## src/rtl/ps2_keyboard_rx.sv

```systemverilog
// ps2_keyboard_rx: PS/2 device-to-host frame receiver with scan-code FIFO.
// Optional feature macro PS2_PREFIX_DECODE_EN folds E0/F0 prefixes into code_ext/code_brk.
module ps2_keyboard_rx #(
  parameter int CLK_HZ          = 25000000,
  parameter int FILTER_LEN      = 8,
  parameter int TIMEOUT_US      = 2000,
  parameter int FIFO_DEPTH_LOG2 = 3
) (
  input  logic                     clk,
  input  logic                     n_reset,
  input  logic                     ps2clk,
  input  logic                     ps2data,
  output logic                     code_valid,
  input  logic                     code_ready,
  output logic [7:0]               code,
  output logic                     code_ext,
  output logic                     code_brk,
  output logic                     frame_err,
  output logic                     overflow,
  output logic [FIFO_DEPTH_LOG2:0] fifo_level
);
  localparam int TIMEOUT_CYC = (CLK_HZ / 1000000) * TIMEOUT_US;
  localparam int TW          = $clog2(TIMEOUT_CYC + 1);
  localparam int DEPTH       = 1 << FIFO_DEPTH_LOG2;
  localparam int L           = FIFO_DEPTH_LOG2;

  typedef enum logic [1:0] {IDLE, DATA, PARITY, STOP} state_t;

  logic [1:0]    clk_sync_q, dat_sync_q;
  logic [3:0]    filt_cnt_q;
  logic          fclk_q, fclk_prev_q, fall, din, accept;
  state_t        state_q, state_d;
  logic [2:0]    bit_cnt_q, bit_cnt_d;
  logic [7:0]    shift_q, shift_d;
  logic          par_q, par_d;
  logic [TW-1:0] tmo_q, tmo_d;
  logic          err_q, err_d, push_q, push_d;
  logic [9:0]    push_data_q, push_data_d;
  logic          ext_q, ext_d, brk_q, brk_d;
  logic [9:0]    mem [DEPTH];
  logic [L:0]    wr_ptr_q, rd_ptr_q;
  logic          full, pop, wr_en;

  assign fall = fclk_prev_q & ~fclk_q;
  assign din  = dat_sync_q[1];

  // Synchronise both pins and only let the clock change after FILTER_LEN agreeing samples.
  always_ff @(posedge clk or negedge n_reset) begin
    if (!n_reset) begin
      clk_sync_q  <= 2'b11;
      dat_sync_q  <= 2'b11;
      filt_cnt_q  <= '0;
      fclk_q      <= 1'b1;
      fclk_prev_q <= 1'b1;
    end else begin
      clk_sync_q  <= {clk_sync_q[0], ps2clk};
      dat_sync_q  <= {dat_sync_q[0], ps2data};
      fclk_prev_q <= fclk_q;
      if (clk_sync_q[1] == fclk_q) filt_cnt_q <= '0;
      else if (filt_cnt_q == 4'(FILTER_LEN - 1)) begin
        fclk_q     <= clk_sync_q[1];
        filt_cnt_q <= '0;
      end else filt_cnt_q <= filt_cnt_q + 4'd1;
    end
  end

  // Frame deframer, timeout watchdog and prefix folding; produces one push or error pulse per frame.
  always_comb begin
    state_d     = state_q;
    bit_cnt_d   = bit_cnt_q;
    shift_d     = shift_q;
    par_d       = par_q;
    err_d       = 1'b0;
    push_d      = 1'b0;
    accept      = 1'b0;
    ext_d       = ext_q;
    brk_d       = brk_q;
    tmo_d       = (fall || state_q == IDLE) ? '0 : tmo_q + 1'b1;
    if (state_q != IDLE && !fall && tmo_q == TW'(TIMEOUT_CYC - 1)) begin
      state_d = IDLE;
      err_d   = 1'b1;
    end else if (fall) begin
      case (state_q)
        IDLE: begin
          state_d   = din ? IDLE : DATA;
          bit_cnt_d = '0;
        end
        DATA: begin
          shift_d   = {din, shift_q[7:1]};
          bit_cnt_d = bit_cnt_q + 3'd1;
          state_d   = (bit_cnt_q == 3'd7) ? PARITY : DATA;
        end
        PARITY: begin
          par_d   = din;
          state_d = STOP;
        end
        default: begin
          state_d = IDLE;
          accept  = din & (^{shift_q, par_q});
          err_d   = ~accept;
        end
      endcase
    end
    push_data_d = accept ? {brk_q, ext_q, shift_q} : push_data_q;
`ifdef PS2_PREFIX_DECODE_EN
    if (err_d) {ext_d, brk_d} = 2'b00;
    if (accept && shift_q == 8'hE0) ext_d = 1'b1;
    else if (accept && shift_q == 8'hF0) brk_d = 1'b1;
    else if (accept) begin
      push_d = 1'b1;
      ext_d  = 1'b0;
      brk_d  = 1'b0;
    end
`else
    ext_d  = 1'b0;
    brk_d  = 1'b0;
    push_d = accept;
`endif
  end

  // State registers for the deframer and the FIFO pointers.
  always_ff @(posedge clk or negedge n_reset) begin
    if (!n_reset) begin
      state_q     <= IDLE;
      bit_cnt_q   <= '0;
      shift_q     <= '0;
      par_q       <= 1'b0;
      tmo_q       <= '0;
      err_q       <= 1'b0;
      push_q      <= 1'b0;
      push_data_q <= '0;
      ext_q       <= 1'b0;
      brk_q       <= 1'b0;
      wr_ptr_q    <= '0;
      rd_ptr_q    <= '0;
    end else begin
      state_q     <= state_d;
      bit_cnt_q   <= bit_cnt_d;
      shift_q     <= shift_d;
      par_q       <= par_d;
      tmo_q       <= tmo_d;
      err_q       <= err_d;
      push_q      <= push_d;
      push_data_q <= push_data_d;
      ext_q       <= ext_d;
      brk_q       <= brk_d;
      wr_ptr_q    <= wr_ptr_q + (L + 1)'(wr_en);
      rd_ptr_q    <= rd_ptr_q + (L + 1)'(pop);
    end
  end

  // FIFO storage; contents need no reset because the head is masked while empty.
  always_ff @(posedge clk) begin
    if (wr_en) mem[wr_ptr_q[L-1:0]] <= push_data_q;
  end

  assign full       = wr_ptr_q == {~rd_ptr_q[L], rd_ptr_q[L-1:0]};
  assign code_valid = wr_ptr_q != rd_ptr_q;
  assign pop        = code_valid & code_ready;
  assign wr_en      = push_q & (~full | pop);
  assign overflow   = push_q & full & ~pop;
  assign frame_err  = err_q;
  assign fifo_level = wr_ptr_q - rd_ptr_q;
  assign {code_brk, code_ext, code} = code_valid ? mem[rd_ptr_q[L-1:0]] : 10'd0;
endmodule
```

## config.mk

```make
export PLATFORM = ihp-sg13g2
export DESIGN_NAME = ps2_keyboard_rx
export DESIGN_NICKNAME = d
export VERILOG_FILES = /design/src/rtl/ps2_keyboard_rx.sv
export SDC_FILE = /design/constraint.sdc
export NUM_CORES = 1
export LEC_CHECK = 0
export ABC_AREA = 1
export BUFFER_PORTS_ARGS = -buffer_cell sg13g2_buf_2
export CAP_MARGIN = 20
export CORE_MARGIN = 24
export CORE_UTILIZATION = 44
export DETAILED_ROUTE_END_ITERATION = 7
export SYNTH_ARGS = -nofsm -noshare
export SYNTH_HDL_FRONTEND = slang
export SYNTH_SLANG_ARGS = --single-unit
```

## constraint.sdc

```tcl
create_clock -name clk -period 1.75 [get_ports clk]
set_input_delay 0.175 -clock clk [delete_from_list [all_inputs] [get_ports clk]]
set_output_delay 0.175 -clock clk [all_outputs]
set_load 0.05 [all_outputs]
```

==> results.json, run 1 <==
{
  "cts_num_sinks": 122,
  "slew_headroom_pct": 85.98,
  "synthSimpleGateAreaFrac_pct": 16.08,
  "place_hpwl_um": 12860,
  "syn_avg_cell_area_sq_um": 16.72,
  "synth_top_area_share_pct": 58.78,
  "clk_latency_ps": 370,
  "ys_warn_count": 1,
  "gp_congestion": 0.4874,
  "grt_usage_pct": 6.083,
  "yosysSeqAreaShare_pct": 58.78,
  "synth_compound_area_share_pct": 14.67,
  "netlist_area_sq_mm": 0.01017,
  "cp-start-kind": "flip-flop",
  "synth_comb_area_leader": "simple AND/OR/NAND/NOR gates",
  "path_clk_slew_ps": 20,
  "synth_cells": 608,
  "muxShareOfSynthArea_pct": 1.606,
  "synth_area_leaders": "dfrbpq_1, o21ai_1, nand2_1, nor2_1, inv_1",
  "cts_root_buffer": "buf_8",
  "multi_input_area_sq_mm": 0.003643,
  "mostFrequentLayoutCell": "dfrbpq_1",
  "tightest_slew_ps": 351.5,
  "grt_overflow_total": 0,
  "wl_metal2_um": 9487,
  "ys_seq_elements": 122,
  "drv_fanout": 1,
  "outcome": "finished with violations",
  "firstDrtPassIters": 4,
  "synth_ff_type": "dfrbpq_1",
  "synthXorXnorAreaFrac_pct": 3.283,
  "drc": 0,
  "diodes": 0,
  "cp.required_ps": 1570,
  "initial_utilization_pct": 45.47,
  "cts_tree": "built",
  "die_w_um": 200.0,
  "wl_um": 17340,
  "holdCritPathClass": "in -> async",
  "avgViaCountPerCell": 5.773,
  "path_class": "reg -> out",
  "dr_total_vias": 4457,
  "antenna_found_initial": 0,
  "nets": 773,
  "rrSetupSlack_ps": 220,
  "ioPinCount": 22,
  "failed_checks": "max-fanout violations",
  "htreeDepth": 5,
  "regArea_sq_mm": 0.005978,
  "powerDensity_mw_per_mm2": 776.3,
  "routedWlPerCell_um": 22.46,
  "max_freq_mhz": 619.5,
  "synth.distinct_cells": 28,
  "tap_cells": 0,
  "die_area_sq_mm": 0.04001,
  "clock_path_buffers": 3,
  "finClkSkew_ps": 12.99,
  "setup_violations": 0,
  "synth_top_area_cell": "dfrbpq_1",
  "maxCapViolCount": 0,
  "grt_pass1_wl_um": 28300,
  "endpoint_kind": "primary output",
  "grt_pass1_vias": 4524,
  "wl_metal4_um": 362,
  "leakage_uw": 0.6873,
  "crit_fanout": 6,
  "grt_max_degree": 17,
  "finalHoldViolations": 0,
  "max-vdd-ir-drop_v": 0.005739,
  "fp.dieH_um": 200.0,
  "post-place-ws_ps": 249.8,
  "layout_common_cells": "dfrbpq_1, o21ai_1, nand2_1",
  "fillers": 1193,
  "tns_ps": 0,
  "area_growth_pct": 24.27,
  "finalMaxSlewViolations": 0,
  "rows": 39,
  "cp.arrival_ps": 1440,
  "cts-buffers-inserted": 49,
  "core_sq_mm": 0.02236,
  "drive_above_1_share_pct": 12.69,
  "period_needed_ps": 1614,
  "drt_iter0_markers": 202,
  "metal3_length_um": 7493,
  "fin_crit_sh_pct": 92.24,
  "fin_ws_ps": 135.7,
  "ant_nets": 0,
  "io_buffers": 19
}
==> flip-flops by register name, summed over array words and instances (netlist names), 2 cells and up <==
| register | cells |
|---|---|
| clk_sync_q | 2 |
| shift_q | 8 |
| bit_cnt_q | 3 |
| push_data_q | 8 |
| rd_ptr_q | 4 |
| state_q | 2 |
| dat_sync_q | 2 |
| tmo_q | 16 |
| wr_ptr_q | 4 |
| filt_cnt_q | 4 |
| mem | 64 |
==> critical path, stage by stage, from the launching register on <==
cell	delay, ps
dfrbpq_1	220
inv_2	90
nor2_2	80
inv_1	60
nand2_1	70
inv_1	40
a21oi_1	100
nor2_1	50
a21oi_1	90
xnor2_1	110
buf_2	170
==> power by group <==
part | internal (uW) | total, uW | switching [uW]
Clock | 2710 | 3780 | 1060
Combinational | 673 | 1920 | 1240
Sequential | 4020 | 4120 | 93.5
==> metal layers <==
layer,GRT usage [%],up-vias,part of all wire [%]
Metal1,-,2355,-
Metal2,15.48,2033,55
Metal3,9.391,69,43
Metal4,0.1450,0,2.1
Metal5,0,-,0
==> worst paths after layout <==
kind | startpoint | end | cells after the start
worst max-delay path | rd_ptr_q[0] | fifo_level[3] | 10
worst min-delay path | n_reset | filt_cnt_q[1] | 1
min in group clk | clk_sync_q[0] | clk_sync_q[1] | 0
max in group asynchronous | n_reset | tmo_q[10] | 3
worst max register to register | rd_ptr_q[0] | mem[6][6] | 11
worst min register to register | clk_sync_q[0] | clk_sync_q[1] | 0
==> layout make-up <==
class | count | area share, %
clock buffer | 49 | 11.90
clock inverter | 6 | 0.2585
inverter | 59 | 2.585
multi-input combinational | 397 | 28.83
sequential | 122 | 47.31
tie | 66 | 3.791
timing repair buffer | 73 | 5.313
==> Yosys cell counts (3+ instances only) <==
library cell and number:
nor2b_1 6, inv_1 58, a21oi_1 34, nor2_1 49, nor3_1 15, nand2b_1 10, o21ai_1 118, buf_2 11
a22oi_1 8, buf_1 16, nand2_1 99, nand2_2 9, xnor2_1 15, nand3_1 3, mux2_1 9, dfrbpq_1 122
nor3_2 4, xor2_1 8
==> logic make-up (layout without fill, tap and decap cells) <==
family,Yosys count,after routing
multiplexers,9,9
buffers and inverters,87,187
XOR/XNOR,23,23
other,2,66
flip-flops,122,122
AO/OA/AOI/OAI,162,162
AND/OR/NAND/NOR,203,203
==> what timing repair did <==
| action | CTS | global route |
|---|---|---|
| endpoints found under the hold margin | 2 | 1 |
| hold buffers | 2 | 1 |
| endpoints found under the setup margin | 8 | 10 |
| gates resized for setup | 4 | 20 |
| pin swaps | 0 | 1 |
| setup buffers | 0 | 2 |
==> metrics by stage <==
step / hold slack, ps / cells / total power [uW] / cell area [sq um] / utilization [%]
4_1_cts: 19.23 / 769 / 9708 / 12510 / 55.94
3_3_place_gp: 184.9 / 712 / 5866 / 10930 / 48.89
3_5_place_dp: 186.6 / 712 / 5909 / 10930 / 48.89
2_1_floorplan: 183.6 / 672 / 5406 / 10630 / -
6_report: 48.55 / 772 / 9809 / 12640 / 56.51
5_1_grt: 32.45 / 772 / 10180 / 12640 / 56.51
No activity file was read; power rests on OpenSTA's default activity.
==> run 2: changes to the inputs <==
--- a/config.mk
+++ b/config.mk
@@ -5,7 +5,6 @@
 export SDC_FILE = /design/constraint.sdc
 export NUM_CORES = 1
 export LEC_CHECK = 0
-export ABC_AREA = 1
 export BUFFER_PORTS_ARGS = -buffer_cell sg13g2_buf_2
 export CAP_MARGIN = 20
 export CORE_MARGIN = 24
==> run 2 against run 1 <==
  * The run still ends with max-fanout violations unresolved
  * Count of clock-buffer cells in the layout unchanged
  * Setup slack got worse by 8.6 ps
  * Sequential share of layout area increased by 0.48 points
  * Utilization decreased by 2.8 points
  * Critical path type unchanged
  * Combinational power decreased by 28%
  * First-iteration DRC count decreased by 37%
  * Wire length decreased by 7.7%
  * Clock power about the same
  * Cell area decreased by 1.0%
  * Sequential cell count unchanged
  * Synthesized area increased by 3.0%
  * Maximum frequency decreased by 0.53%
==> results.json, run 2 <==
{
  "outcome": "finished with violations",
  "failed_checks": "max-fanout violations",
  "slew_headroom_pct": 81.39,
  "grt_pass1_vias": 3732,
  "cts_tree": "built",
  "ys_seq_elements": 122,
  "grt_max_degree": 17,
  "cp.arrival_ps": 1450,
  "ioPinCount": 22,
  "finalHoldViolations": 0,
  "synthTopCellsByCount": "dfrbpq_1, mux2_1, nor2_1",
  "max-vdd-ir-drop_v": 0.006571,
  "synth_top_area_share_pct": 57.08,
  "drv_fanout": 1,
  "core_sq_mm": 0.02330,
  "cts_root_buffer": "buf_8",
  "layout_common_cells": "dfrbpq_1, mux2_1, tiehi",
  "fp.dieH_um": 202.3,
  "avgViaCountPerCell": 5.978,
  "io_buffers": 19,
  "crit_fanout": 8,
  "path_class": "reg -> out",
  "drc": 0,
  "ant_nets": 0,
  "finalMaxSlewViolations": 0,
  "holdCritPathClass": "in -> async",
  "design_area_sq_mm": 0.01250,
  "antenna_found_initial": 0,
  "path_cells": "buf_2 > nand2b_2 > a21oi_1 > o21ai_1 > a21oi_1 > xnor2_1 > buf_4",
  "netlist_area_sq_mm": 0.01047,
  "setup_violations": 0,
  "synth_top_area_cell": "dfrbpq_1",
  "synth_ff_type": "dfrbpq_1",
  "synth_area_leaders": "dfrbpq_1, mux2_1, mux4_1, xnor2_1, buf_8",
  "drt_iter0_markers": 128,
  "crit_buf_inv": 2,
  "busiest_layer": "Metal2",
  "dr_total_vias": 3539,
  "routedWlPerCell_um": 27.04,
  "syn_avg_cell_area_sq_um": 23.27,
  "rows": 40,
  "path_delay_family": "compound AO/OA/AOI/OAI gates",
  "tightest_slew_ps": 466.7,
  "diodes": 0,
  "leakage_uw": 0.7668,
  "area_growth_pct": 19.42,
  "metal3_usage_pct": 8.671,
  "die_w_um": 202.3,
  "cp.required_ps": 1570,
  "tap_cells": 0,
  "drive_above_1_share_pct": 14.19,
  "yosysSeqAreaShare_pct": 57.08,
  "critPathMaxStageDelay_ps": 180,
  "clk_latency_ps": 360,
  "largest_reg_flops": 64,
  "critPathMostFrequentCell": "a21oi_1",
  "nets": 593,
  "place_hpwl_um": 11250,
  "mostFrequentLayoutCell": "dfrbpq_1",
  "cp-start-kind": "flip-flop",
  "grt_usage_pct": 5.343,
  "worst_path_max_delay_cell": "dfrbpq_1",
  "yosysMostFrequentCell": "dfrbpq_1",
  "r2r_cells": 8,
  "ys_warn_count": 1,
  "endpoint_kind": "primary output",
  "grt_util_metal4_pct": 0,
  "firstDrtPassIters": 4,
  "max_freq_mhz": 616.2,
  "r2r_end": "mem[6][6]",
  "cts-buffers-inserted": 49,
  "maxCapViolCount": 0,
  "rsz0062_at_grt": "false",
  "synth_cells": 450,
  "wl_um": 16010,
  "clock_path_buffers": 3,
  "path_clk_slew_ps": 20,
  "grt_overflow_total": 0,
  "die_area_sq_mm": 0.04091,
  "placed_area_sq_mm": 0.01090,
  "grt_pass1_wl_um": 25260,
  "powerDensity_mw_per_mm2": 745.2,
  "r2r_start": "rd_ptr_q[1]",
  "finClkSkew_ps": 9.186,
  "fin_crit_sh_pct": 92.74,
  "gp_congestion": 0.5157,
  "metal2_usage_pct": 13.18,
  "htreeDepth": 5,
  "initial_utilization_pct": 44.95,
  "period_needed_ps": 1623,
  "rrSetupSlack_ps": 220,
  "synth.distinct_cells": 30,
  "tns_ps": 0,
  "cts_num_sinks": 122
}
==> run 2: worst max path at each step <==
stage	depth (start not counted)	from	slack, ps	to
floorplan	5	rd_ptr_q[0]	420	code[1]
global placement	7	rd_ptr_q[1]	280	mem[6][6]
detailed placement	7	rd_ptr_q[1]	260	mem[6][7]
CTS	6	rd_ptr_q[0]	20	code[6]
global route	7	wr_ptr_q[0]	20	fifo_level[3]
finish	7	wr_ptr_q[0]	130	fifo_level[3]
==> run 2: cell type report <==
| type | instances | area, sq um |
|---|---|---|
| clock buffers | 49 | 1504 |
| clock inverters | 6 | 32.66 |
| fillers | 1200 | 10790 |
| inverters | 15 | 83.46 |
| multi-input cells | 273 | 3910 |
| flip-flops and latches | 122 | 5977 |
| tie cells | 66 | 479.0 |
| repair buffers | 61 | 518.9 |
==> run 2: logic make-up after synthesis <==
family                 count (synthesis)  synth area share, %
other                                  2               0.1386
AND/OR/NAND/NOR                      109                9.236
flip-flops                           122                57.08
AO/OA/AOI/OAI                         24                2.166
XOR/XNOR                              41                5.684
buffers and inverters                 53                5.493
multiplexers                          99                20.20
==> run 2: worst reg2reg max path, stage by stage, from the launching register on <==
cell	delay, ps
dfrbpq_1	240
xnor2_1	140
nand3_1	90
nor3_2	60
buf_1	100
buf_4	110
buf_1	80
nor3_2	350
mux2_1	250
==> run 2: metrics by stage <==
step	hold slack [ps]	setup WS, ps	std cells	power [uW]	util (%)
final	35.41	127.1	592	9319	53.68
after global routing	23.06	23.32	592	9615	53.68
after CTS	5.613	15.09	590	9346	53.54
after detailed placement	184.2	263.3	533	5559	46.79
after global placement	184.3	282.0	533	5533	46.79
after floorplan	183.6	424.3	514	5331	-
==> run 2: timing repair <==
item | in CTS | in global routing
hold endpoints to repair | 2 | 0
setup buffers | 0 | 2
pin swaps | 0 | 1
gates resized for setup | 1 | 6
setup endpoints to repair | 6 | 8
hold buffers | 2 | 0
==> run 2: layer usage <==
layer / part of all wire [%] / vias to the layer above / wire length, um
Metal4: 1.3 / 2 / 214
Metal5: 0.025 / - / 4
Metal2: 55 / 1617 / 8760
Metal1: - / 1875 / -
Metal3: 44 / 45 / 7030
==> run 2: report_power, final <==
group / switching (uW) / internal [uW]
clock network: 1060 / 2710
logic: 665 / 712
registers: 130 / 4040
==> run 3: changes to the inputs <==
--- a/config.mk
+++ b/config.mk
@@ -5,11 +5,11 @@
 export SDC_FILE = /design/constraint.sdc
 export NUM_CORES = 1
 export LEC_CHECK = 0
-export BUFFER_PORTS_ARGS = -buffer_cell sg13g2_buf_2
 export CAP_MARGIN = 20
 export CORE_MARGIN = 24
 export CORE_UTILIZATION = 44
 export DETAILED_ROUTE_END_ITERATION = 7
+export DONT_BUFFER_PORTS = 1
 export SYNTH_ARGS = -nofsm -noshare
 export SYNTH_HDL_FRONTEND = slang
 export SYNTH_SLANG_ARGS = --single-unit
==> constraint.sdc (replaced) <==
create_clock -name clk -period 1.7 [get_ports clk]
set_input_delay 0.17 -clock clk [delete_from_list [all_inputs] [get_ports clk]]
set_output_delay 0.17 -clock clk [all_outputs]
set_load 0.05 [all_outputs]
==> run 3 against run 2 <==
  * The run still ends with max-fanout violations unresolved
  * Sequential power up 2%
  * Wire length down 2.5%
  * Via count down 2.7%
  * Clock skew down 3.0 ps
  * Clock power up 3%
  * Die area unchanged
  * Non-clock buffer count down 6
  * First-iteration DRC count up 9.4%
  * Global-route usage down 0.16 points
  * Power up 3.3%
  * Critical endpoint is now code[2]
  * Largest cell class unchanged
  * Highest routed layer is now Metal4
==> results.json, run 3 (synthesis results as in run 2) <==
{
  "place_hpwl_um": 10540,
  "crit_fanout": 7,
  "powerDensity_mw_per_mm2": 764.9,
  "die_area_sq_mm": 0.04091,
  "drc": 0,
  "critPathMostFrequentCell": "buf_4",
  "io_buffers": 0,
  "tns_ps": 0,
  "drv_fanout": 3,
  "htreeDepth": 5,
  "whs_ps": 189.7,
  "grt_overflow_total": 0,
  "ant_nets": 0,
  "diodes": 0,
  "core_sq_mm": 0.02330,
  "grt_max_degree": 59,
  "slew_headroom_pct": 78.77,
  "nets": 587,
  "leakage_uw": 0.7618,
  "comb_power_share_pct": 15.4,
  "wl_metal4_um": 166,
  "cp-start-kind": "flip-flop",
  "grt_pass1_vias": 3717,
  "period_needed_ps": 1590,
  "path_clk_slew_ps": 20,
  "endpoint_kind": "primary output",
  "finalHoldViolations": 0,
  "tightest_slew_ps": 532.4,
  "clock_path_buffers": 3,
  "max-vdd-ir-drop_v": 0.005082,
  "area_growth_pct": 20.22,
  "fillers": 1195,
  "fin_crit_sh_pct": 93.51,
  "avgViaCountPerCell": 5.879,
  "grt_pass1_wl_um": 24780,
  "rows": 40,
  "fp.dieH_um": 202.3,
  "crit_buf_inv": 4,
  "die_w_um": 202.3,
  "outcome": "finished with violations",
  "mostFrequentLayoutCell": "dfrbpq_1",
  "routedWlPerCell_um": 26.63,
  "worst_path_max_delay_cell": "dfrbpq_1",
  "metal3_length_um": 6951,
  "antenna_found_initial": 0,
  "grt_usage_pct": 5.184,
  "drive_above_1_share_pct": 13.48,
  "path_delay_family": "buffers and inverters",
  "wl_metal2_um": 8486,
  "finalMaxSlewViolations": 0,
  "path_class": "reg -> out",
  "cp.required_ps": 1530,
  "setup_violations": 0,
  "dr_total_vias": 3445,
  "holdCritPathClass": "reg -> reg",
  "internal_power_uw": 7720,
  "largest_reg_flops": 64,
  "gp_congestion": 0.4966,
  "cts-buffers-inserted": 49,
  "firstDrtPassIters": 4,
  "wl_um": 15600,
  "p_switching_uw": 1909,
  "seqPwrFrac_pct": 44.3,
  "cp.arrival_ps": 1420,
  "path_cells": "buf_1 > buf_4 > buf_4 > mux4_1 > nand2_1 > a21oi_1 > buf_2",
  "maxCapViolCount": 0,
  "finClkSkew_ps": 6.144,
  "layout_common_cells": "dfrbpq_1, mux2_1, tiehi",
  "failed_checks": "max-fanout violations",
  "initial_utilization_pct": 44.95,
  "switching_share_pct": 19.82,
  "rsz0062_at_grt": "true",
  "tap_cells": 0,
  "max_freq_mhz": 629.1,
  "critPathMaxStageDelay_ps": 180,
  "cts_root_buffer": "buf_8",
  "cts_num_sinks": 122,
  "ioPinCount": 22,
  "clk_latency_ps": 360,
  "regArea_sq_mm": 0.005977,
  "cts_tree": "built",
  "drt_iter0_markers": 140,
  "multi_input_area_sq_mm": 0.003934,
  "pwr-share-clk_pct": 40.2
}
==> run 3: cell count changes in the layout (fill, tap and decap cells not counted), sizes merged <==
cell and change:
buf -10, dlygate4sd3 +4
==> run 3: timing repair <==
item / in CTS / in global routing
pin swaps: 1 / 2
setup buffers: 0 / 1
endpoints found under the hold margin: 63 / 44
hold buffers: 3 / 4
endpoints found under the setup margin: 17 / 19
resized for setup: 16 / 9
==> run 3: final cells by class <==
class | count | share of cell area [%]
clock inverters | 6 | 0.2594
clock buffers | 49 | 11.95
flip-flops and latches | 122 | 47.48
repair buffers | 55 | 4.598
multi-input cells | 273 | 31.25
tie cells | 66 | 3.805
inverters | 15 | 0.6630
==> run 3: worst paths after layout <==
path	cells after the start	startpoint	endpoint	slack, ps
max in group asynchronous	3	n_reset	clk_sync_q[0]	820
setup / recovery	7	rd_ptr_q[0]	code[2]	110
hold reg to reg	0	dat_sync_q[0]	dat_sync_q[1]	190
min in group asynchronous	2	n_reset	filt_cnt_q[3]	470
setup reg to reg	7	wr_ptr_q[0]	mem[6][4]	260
hold / removal	0	dat_sync_q[0]	dat_sync_q[1]	190
==> run 3: through the flow <==
step	utilization, %	cells	area, sq um	power [uW]	worst slack (ps)
floorplan	-	514	10940	5488	379.3
global placement	46.33	523	10790	5685	10.94
global route	54.03	586	12590	9960	-15.76
finish	54.03	586	12590	9629	110.4
detailed placement	46.33	523	10790	5707	-25.03
CTS	53.41	581	12440	9637	3.458
==> run 3: metal layers <==
| layer | vias to the layer above | share of wire (%) | global-route usage, % |
|---|---|---|---|
| Metal5 | - | 0 | 0 |
| Metal4 | 0 | 1.1 | 0 |
| Metal3 | 25 | 45 | 8.580 |
| Metal2 | 1551 | 54 | 12.57 |
| Metal1 | 1869 | - | - |
==> run 3: power by group through the flow <==
stage	Clock, uW	Sequential, uW	Combinational [uW]
CTS	3920	4270	1450
floorplan	0	4270	1220
global placement	0	4290	1390
detailed placement	0	4300	1410
finish	3870	4270	1490
global route	4070	4290	1600
==> run 3: worst reg2reg max path: stages, from the launching register on <==
cell and delay (ps):
dfrbpq_1 180, xnor2_1 110, nand3_1 80, nor3_2 60
buf_1 110, buf_4 120, nor3_2 390, mux2_1 260
